## src/rtl/acc_seq_ctrl.sv

```systemverilog
// Sequencing controller for the neuron multiply-accumulate datapath.
// Walks N_IN products per neuron and N_NEURON neurons per layer pass.
module acc_seq_ctrl #(
  parameter int N_IN     = 4,
  parameter int N_NEURON = 10,
  parameter int IDX_W    = (N_IN > 1) ? $clog2(N_IN) : 1,
  parameter int NRN_W    = (N_NEURON > 1) ? $clog2(N_NEURON) : 1
) (
  input  logic             clk,
  input  logic             reset,
  input  logic             start,
  input  logic             cont,
  input  logic             in_valid,
  input  logic             abort,
  output logic             sel,
  output logic             acc_en,
  output logic             en,
  output logic [IDX_W-1:0] in_idx,
  output logic [NRN_W-1:0] neuron_idx,
  output logic             busy,
  output logic             done
);

  typedef enum logic [2:0] {
    S_IDLE,
    S_LOAD,
    S_ACC,
    S_WRITE,
    S_DONE
  } state_e;

  localparam logic [IDX_W-1:0] IN_LAST  = IDX_W'(N_IN - 1);
  localparam logic [NRN_W-1:0] NRN_LAST = NRN_W'(N_NEURON - 1);

  state_e           state_q, state_d;
  logic [IDX_W-1:0] in_idx_q, in_idx_d;
  logic [NRN_W-1:0] nrn_q, nrn_d;

  always_comb begin
    state_d  = state_q;
    in_idx_d = in_idx_q;
    nrn_d    = nrn_q;
    if (abort && state_q != S_IDLE) begin
      state_d  = S_IDLE;
      in_idx_d = '0;
      nrn_d    = '0;
    end else begin
      unique case (state_q)
        S_IDLE: begin
          if (start && !abort) begin
            state_d  = S_LOAD;
            in_idx_d = '0;
            nrn_d    = '0;
          end
        end
        S_LOAD: begin
          if (in_valid) begin
            if (N_IN == 1) begin
              state_d = S_WRITE;
            end else begin
              state_d  = S_ACC;
              in_idx_d = IDX_W'(1);
            end
          end
        end
        S_ACC: begin
          if (in_valid) begin
            if (in_idx_q == IN_LAST) begin
              state_d = S_WRITE;
            end else begin
              in_idx_d = in_idx_q + IDX_W'(1);
            end
          end
        end
        S_WRITE: begin
          if (nrn_q == NRN_LAST) begin
            state_d = S_DONE;
          end else begin
            state_d  = S_LOAD;
            in_idx_d = '0;
            nrn_d    = nrn_q + NRN_W'(1);
          end
        end
        S_DONE: begin
          in_idx_d = '0;
          nrn_d    = '0;
          state_d  = cont ? S_LOAD : S_IDLE;
        end
        default: begin
          state_d  = S_IDLE;
          in_idx_d = '0;
          nrn_d    = '0;
        end
      endcase
    end
  end

  always_ff @(posedge clk or negedge reset) begin
    if (!reset) begin
      state_q  <= S_IDLE;
      in_idx_q <= '0;
      nrn_q    <= '0;
    end else begin
      state_q  <= state_d;
      in_idx_q <= in_idx_d;
      nrn_q    <= nrn_d;
    end
  end

  // sel/acc_en follow in_valid so a stalled product is never consumed
  assign sel        = (state_q == S_LOAD) && in_valid;
  assign acc_en     = (state_q == S_ACC) && in_valid;
  assign en         = (state_q == S_WRITE);
  assign done       = (state_q == S_DONE);
  assign busy       = (state_q != S_IDLE);
  assign in_idx     = in_idx_q;
  assign neuron_idx = nrn_q;

endmodule

```

## config.mk

```make
export PLATFORM = asap7
export DESIGN_NAME = acc_seq_ctrl
export DESIGN_NICKNAME = d
export VERILOG_FILES = /design/src/rtl/acc_seq_ctrl.sv
export SDC_FILE = /design/constraint.sdc
export NUM_CORES = 1
export LEC_CHECK = 0
export ABC_CLOCK_PERIOD_IN_PS = 200
export BUFFER_PORTS_ARGS = -buffer_cell BUFx2_ASAP7_75t_R
export CAP_MARGIN = 30
export CORE_UTILIZATION = 53
export CORNER = BC
export CTS_CLUSTER_DIAMETER = 50
export DETAILED_ROUTE_END_ITERATION = 6
export HOLD_SLACK_MARGIN = 12.0
export PLACE_DENSITY = 0.91
export SLEW_MARGIN = 20
export SYNTH_ARGS = -nofsm -noshare
export SYNTH_HDL_FRONTEND = slang
export SYNTH_SLANG_ARGS = --single-unit
```

## constraint.sdc

```tcl
# times in ps, capacitances in fF
create_clock -name clk -period 200 [get_ports clk]
set_input_delay 10 -clock clk [delete_from_list [all_inputs] [get_ports clk]]
set_output_delay 10 -clock clk [all_outputs]
set_load 2 [all_outputs]
```

Yosys cells after proc, flatten, opt, wreduce, memory -nomap -nowiden. Index checks and enable logic that the tools add are counted.

Bits in registers: 9. Input bits: 6. Output and inout bits: 11. Logic and storage cells: 48.

Add/subtract/negate cells: 2. Equal/unequal tests: 13. Multiplexer cells: 19. Reductions and logical operators: 11.

Operators by type and width (number): 3-bit 2-to-1 mux (6); 3-bit inequality test (second input constant) (6); 3-bit one-hot mux with 5 select lines (1); 2-bit 2-to-1 mux (6); 4-bit 2-to-1 mux (3); 4-bit one-hot mux with 3 select lines (1); 2-bit one-hot mux with 4 select lines (1); 3-bit by 2-bit == test with 1-bit output (second input constant) (2); 5-bit AND reduction (1); 4-bit by 1-bit adder with 4-bit output (second input constant) (1); 4-bit == test (second input constant) (1); 1-bit logical AND (4); 4-bit AND reduction (1); 3-bit by 1-bit == test with 1-bit output (second input constant) (1); 3-bit == test (second input constant) (1); 3-bit logical NOT (1); 3-bit AND reduction (1); 3-bit nonzero test (1); 2-bit by 1-bit adder with 2-bit output (second input constant) (1); 2-bit == test (second input constant) (1); 2-bit by 1-bit inequality test with 1-bit output (second input constant) (1); 2-bit OR reduction (1); 1-bit logical NOT (1); 1-bit 2-to-1 mux (1).

Depth between registers and ports, before layout. Gate-level depths: netlist (run 1).

Depth after elaboration: 5. Depth in mapped cells: 7. Gate-level depth less buffers: 5.

Least setup slack after synthesis (run 1). OpenSTA, ideal clock, no wires.

Path type: reg-to-reg. Start: register state_q[0]. End: register in_idx_q[1], in the netlist in_idx[1]. Library setup time: 15.4 ps. Arrival time: 168.2 ps. Required time: 184.6 ps. Path slack: 16.3 ps. Stages on the path, launching flop included: 8. Buffers on the path: 2. Clock period less this slack: 183.7 ps. Path through: DFFASRHQNx1 -> BUFx4f -> NAND2x1 -> AOI21x1 -> AO32x1 -> BUFx3 -> OR3x4 -> AOI22x1.

Cells in the longest elaborated chain, start to end: 4. Elaborated cells on any way between the ends: 14. Those cells by class: eq/ne (8); mux (2); reduce/logical (4).

Ends and longest elaborated chain: from (decl) (line 35) `state_e state_q, state_d;`; from (signal assigned) (line 104) `state_q <= state_d;`; 3-bit nonzero test (line 43) `if (abort && state_q != S_IDLE) begin`; 1-bit logical AND (line 43); 3-bit inequality test (no line); 5-bit AND reduction (no line); to (signal assigned) (line 105) `in_idx_q <= in_idx_d;`; to (decl) (line 36) `logic [IDX_W-1:0] in_idx_q, in_idx_d;`.

Several ways; a longest one is shown, not always the timed one. A chain may end at the register's enable or synchronous reset.

Final worst setup path (run 1).
Start: register state_q[0]. End: register in_idx_q[0], in the netlist in_idx[0].

Same word-level chain as after synthesis.

==> results of run 1 <==
-- metal layers --
layer	vias to the layer above	wire length, um	track usage (%)
M1	324	-	-
M2	439	64	14.3
M3	69	87	12.3
M4	17	23	2.67
M5	0	15	3.44
M6	0	0	0
M7	-	0	0
-- power breakdown --
part,switching (uW),internal (uW)
sequential,27.3,77.2
clock,24.3,26.4
combinational,133,148
total,185,252
-- registers in the layout (all words and copies together), names as in the netlist --
signal / cells
in_idx: 2
neuron_idx: 4
state_q: 3
-- through the flow --
step                      hold WS (ps)  power, uW  util (%)  setup WS [ps]  cell area (um2)
after global routing              13.4        451      75.3           1.93             12.8
after CTS                         12.8        435      75.3           7.99             12.8
after detailed placement          14.9        383      71.9           9.31             12.3
after global placement            14.9        379      71.9           12.5             12.3
after floorplan                  -6.90        323         -           16.3             9.94
final                             12.8        437      75.3           4.52             12.8
-- final cells by class --
cell class              count  share of cell area, %
well taps                  30                   6.81
clock buffers               4                   2.27
flip-flops and latches      9                   26.6
multi-input cells          48                   39.3
tie cells                   9                   3.06
inverters                  13                   5.22
repair buffers             28                   16.8
-- critical path, delay by kind of cell, from the launching register on --
kind / cells / cell delay [ps]
simple gates: 3 / 81
flops: 1 / 62
buf+inv: 1 / 20
compound gates: 1 / 18
-- kinds of logic (layout without fill, tap and decap cells) --
family | after synthesis | after routing | share of synthesized area (%)
AOI/OAI and AO/OA | 20 | 20 | 21.6
xor gates and xnor gates | 1 | 1 | 1.67
buffers and inverters | 17 | 45 | 11.4
DFF | 9 | 9 | 35.6
other | 1 | 9 | 0.456
and+or+nand+nor | 27 | 27 | 29.3
-- cell usage after synthesis (all sizes together) (2+ instances only) --
cell	number
OR4	2
BUF	4
AND3	8
AO21	9
AO32	3
OR3	3
AND2	3
DFFASRHQN	9
NOR2	4
OA21	2
AOI21	3
AND4	3
NAND2	2
INV	13
-- how the worst max path moves through the flow --
| stage | start | end | cells past startpoint |
|---|---|---|---|
| 4_1_cts | state_q[0] | in_idx[0] | 5 |
| 6_report | state_q[0] | in_idx[0] | 5 |
| 2_1_floorplan | state_q[0] | in_idx[1] | 7 |
| 3_3_place_gp | state_q[1] | in_idx[0] | 6 |
| 3_5_place_dp | state_q[0] | in_idx[0] | 5 |
| 5_1_grt | state_q[0] | in_idx[1] | 5 |
==> results_dict.tcl, run 1 <==
set metrics [dict create \
    status "completed" \
    drt_pre_antenna_iters 2 \
    ys_seq_elements 9 \
    netlist.area_leader.share_pct 35.6 \
    dieWidth_um 6.25 \
    reg2reg_to "in_idx[0]" \
    seq_area_um2 3.41 \
    p_leak_uw 0.00683 \
    r2r_setup_slack_ps 5 \
    stdcell_count 141 \
    layout_common_cells "BUFx2 (24), INVx1 (9), AO21x1 (9), DFFASRHQNx1 (9), TIEHIx1 (9)" \
    crit_type "reg -> reg" \
    hold_viol_final 0 \
    grt_max_degree 10 \
    post_drt_wl_per_cell_um 1.36 \
    grt_pass1_vias 780 \
    syn2layout_area_growth_pct 33.9 \
    drv_cap 0 \
    root_buffer "BUFx2" \
    grt-ovfl-total 0 \
    cpMaxStageDelayCell "DFFASRHQNx1" \
    gp_congestion 0.496 \
    worstMarginPinSlew_ps 53.5 \
    final_common_cell "BUFx2" \
    async_reset_ff_share_pct 100 \
    arrival_ps 212 \
    vias 849 \
    finalNetCount 118 \
    num-fill-cells 93 \
    reg2reg_from "state_q[0]" \
    reg2reg_depth 5 \
    drive_gt1_share_pct 44.1 \
    dp.cells 133 \
    clk_latency_ps 29 \
    period_share_pct 97.7 \
    cp-start-kind "flip-flop" \
    diodes 0 \
    slew_viol_final 0 \
    syn-cell-area_um2 9.59 \
    fmax_ghz 5.12 \
    ir_drop_mv 6.76 \
    critical_path.max_fanout 8 \
    drc_errors 0 \
    clock_path_buffers 2 \
    fin_skew_ps 1.45 \
    die_area_um2 39.1 \
    multi_input_area_um2 5.04 \
    core-area_um2 17.1 \
    via_per_inst 6.02 \
    hpwl_um 156 \
    cts_setup_buffers 0 \
    grt_pass1_wl_um 308 \
    drt_iter0_markers 17 \
    finalSetupTns_ps 0 \
    io_buffers 16 \
    synthDistinctLibCells 28 \
    clock_sinks 9 \
    gr-usage-all-layers_pct 6.63 \
    hp-class "in -> async" \
    critPathMaxStageDelay_ps 62 \
    cts_tree "built" \
    powerDensity_nw_per_um2 34000 \
    critPathCaptureType "flip-flop" \
    start_util_pct 56.2 \
    critPathRequiredTime_ps 217 \
    setup_viol 0 \
    ant_nets 0 \
    synth_cells 75 \
    path_clk_slew_ps 14 \
    cts_buffers 3 \
    ys_seq_area_share_pct 35.6 \
    std_cell_rows 15 \
    cts_max_level 1 \
    die_y_um 6.25 \
    finalCriticalPeriod_ps 195 \
    wl_um 192 \
    ys.flop_type "DFFASRHQNx1" \
    avgSynthCellArea_um2 0.128 \
    rsz0062_at_grt "false" \
    ys_warn_count 1 \
    cts-hold-fix-buffers 4 \
    io_pins 17 \
    slew_headroom_pct 83.3 \
    cts.repair.resized 0 \
    path_cells "INVx1 -> AND4x2 -> AND5x2 -> OR3x1 -> AO32x1" \
    synth_area_leaders "DFFASRHQNx1 (36%), AO21x1 (8.2%), AND3x1 (7.3%)" \
    synth_top_cell_by_area "DFFASRHQNx1" \
]
Note: power is estimated with default switching activity, not from simulation.
==> run 2: changes to the inputs <==
--- a/config.mk
+++ b/config.mk
@@ -13,7 +13,7 @@
 export CTS_CLUSTER_DIAMETER = 50
 export DETAILED_ROUTE_END_ITERATION = 6
 export HOLD_SLACK_MARGIN = 12.0
-export PLACE_DENSITY = 0.91
+export PLACE_DENSITY = 0.86
 export SLEW_MARGIN = 20
 export SYNTH_ARGS = -nofsm -noshare
 export SYNTH_HDL_FRONTEND = slang
==> run 2 against run 1 <==
Net effect:
- non-clock buffer count stayed put
- setup slack improved by 4.2 ps
- routed wire length is 2.6% higher
- fmax increased by 2.2%
- via count fell by 0.82%
- core utilization increased by 0.26 points
- sequential cell count unchanged
- sequential power fell by 5%
- clock power up 2%
- highest routed layer unchanged
==> results_dict.tcl, run 2 (synthesis gave the netlist of run 1 again) <==
set metrics [dict create \
    status "completed" \
    cp-start-kind "flip-flop" \
    start_util_pct 56.2 \
    finalNetCount 118 \
    vias 842 \
    crit_type "reg -> reg" \
    hold_viol_final 0 \
    grt-ovfl-total 0 \
    reg2reg_from "state_q[0]" \
    final_common_cell "BUFx2" \
    r2r_setup_slack_ps 9 \
    critical_path.max_fanout 7 \
    num-fill-cells 87 \
    io_pins 17 \
    hp-class "in -> reg" \
    hpwl_um 154 \
    period_share_pct 95.7 \
    root_buffer "BUFx2" \
    io_buffers 16 \
    diodes 0 \
    fin_skew_ps 2.43 \
    wl_um 197 \
    drc_errors 0 \
    clk_latency_ps 30 \
    hold_end "in_idx[1]" \
    post_drt_wl_per_cell_um 1.40 \
    critPathCaptureType "flip-flop" \
    grt_max_degree 11 \
    layout_common_cells "BUFx2 (25), INVx1 (9), AO21x1 (9), DFFASRHQNx1 (9), TIEHIx1 (9)" \
    critPathRequiredTime_ps 218 \
    path_clk_slew_ps 15 \
    rsz0062_at_grt "false" \
    reg2reg_depth 5 \
    grt_pass1_wl_um 323 \
    drive_gt1_share_pct 44.1 \
    powerDensity_nw_per_um2 33900 \
    arrival_ps 209 \
    setup_viol 0 \
    fin_util_pct 75.6 \
    reg2reg_to "in_idx[0]" \
    std_cell_rows 15 \
    dieWidth_um 6.25 \
    slew_viol_final 0 \
    ant_nets 0 \
    p_leak_uw 0.00685 \
    largest_reg_flops 4 \
    via_per_inst 5.97 \
    clock_path_buffers 2 \
    worstMarginPinSlew_ps 46.8 \
    ir_drop_mv 8.40 \
    slew_headroom_pct 85.4 \
    cts_tree "built" \
    drt_iter0_markers 17 \
    gp_congestion 0.497 \
    fmax_ghz 5.23 \
    cts_buffers 3 \
    syn2layout_area_growth_pct 34.3 \
    finalCriticalPeriod_ps 191 \
    finalSetupTns_ps 0 \
    die_area_um2 39.1 \
    min-delay-start "abort" \
    hold_depth 4 \
    drt_pre_antenna_iters 2 \
    gr-usage-all-layers_pct 7.13 \
    core-area_um2 17.1 \
    cts_max_level 1 \
    clock_sinks 9 \
    drv_cap 0 \
    grt_pass1_vias 794 \
    die_y_um 6.25 \
]
==> run 2: changes by cell type in the layout (fill, tap and decap cells not counted) <==
cell,change
BUFx3,-2
BUFx6f,+1
BUFx2,+1
==> run 2: report_power, final <==
| group | switching (uW) | internal, uW |
|---|---|---|
| clock | 25.2 | 26.4 |
| combinational | 136 | 150 |
| sequential | 22.5 | 77.2 |
| total | 184 | 254 |
==> run 2: area by class of cell <==
class / instances / area, um2 / area share, %
flip-flops and latches: 9 / 3.41 / 26.5
repair buffers: 28 / 2.20 / 17.1
multi-input cells: 48 / 5.04 / 39.1
clock buffers: 4 / 0.292 / 2.26
well taps: 30 / 0.875 / 6.79
tie cells: 9 / 0.394 / 3.05
inverters: 13 / 0.671 / 5.20
==> run 2: metal layers <==
metal / global-route usage (%) / wire [um] / up-vias
M6: 0 / 0 / 0
M3: 13.9 / 97 / 61
M1: - / - / 324
M7: 0 / 0 / -
M2: 14.8 / 67 / 439
M5: 4.28 / 13 / 0
M4: 2.20 / 18 / 18
==> run 2: worst max-delay path: stages (launching register included) <==
cell	delay, ps
DFFASRHQNx1	60
INVx1	16
AND4x2	33
AND5x2	38
OR3x1	15
AO32x1	17
==> run 2: how the worst max path moves through the flow <==
stage / slack, ps / end / startpoint / cells past startpoint
3_3_place_gp: 15 / in_idx[0] / state_q[0] / 5
4_1_cts: 10 / in_idx[0] / state_q[0] / 5
6_report: 9 / in_idx[0] / state_q[0] / 5
2_1_floorplan: 16 / in_idx[1] / state_q[0] / 7
5_1_grt: 4 / in_idx[0] / state_q[0] / 5
3_5_place_dp: 11 / in_idx[0] / state_q[0] / 5
==> run 2: stage by stage <==
step / setup WS, ps / cell area (um2) / power [uW] / hold WS (ps) / cells
after floorplan: 16.3 / 9.94 / 323 / -6.90 / 83
final: 8.68 / 12.9 / 437 / 19.0 / 141
after global routing: 3.90 / 12.9 / 453 / 17.6 / 141
after global placement: 14.7 / 12.2 / 380 / 15.0 / 132
after detailed placement: 10.9 / 12.2 / 383 / 15.0 / 132
after CTS: 9.74 / 12.9 / 437 / 17.8 / 141
==> run 2: what timing repair did <==
item                      in CTS  in global routing
hold endpoints to repair      11                  0
hold buffers                   5                  0
setup buffers                  0                  0
gates resized for setup        0                  0
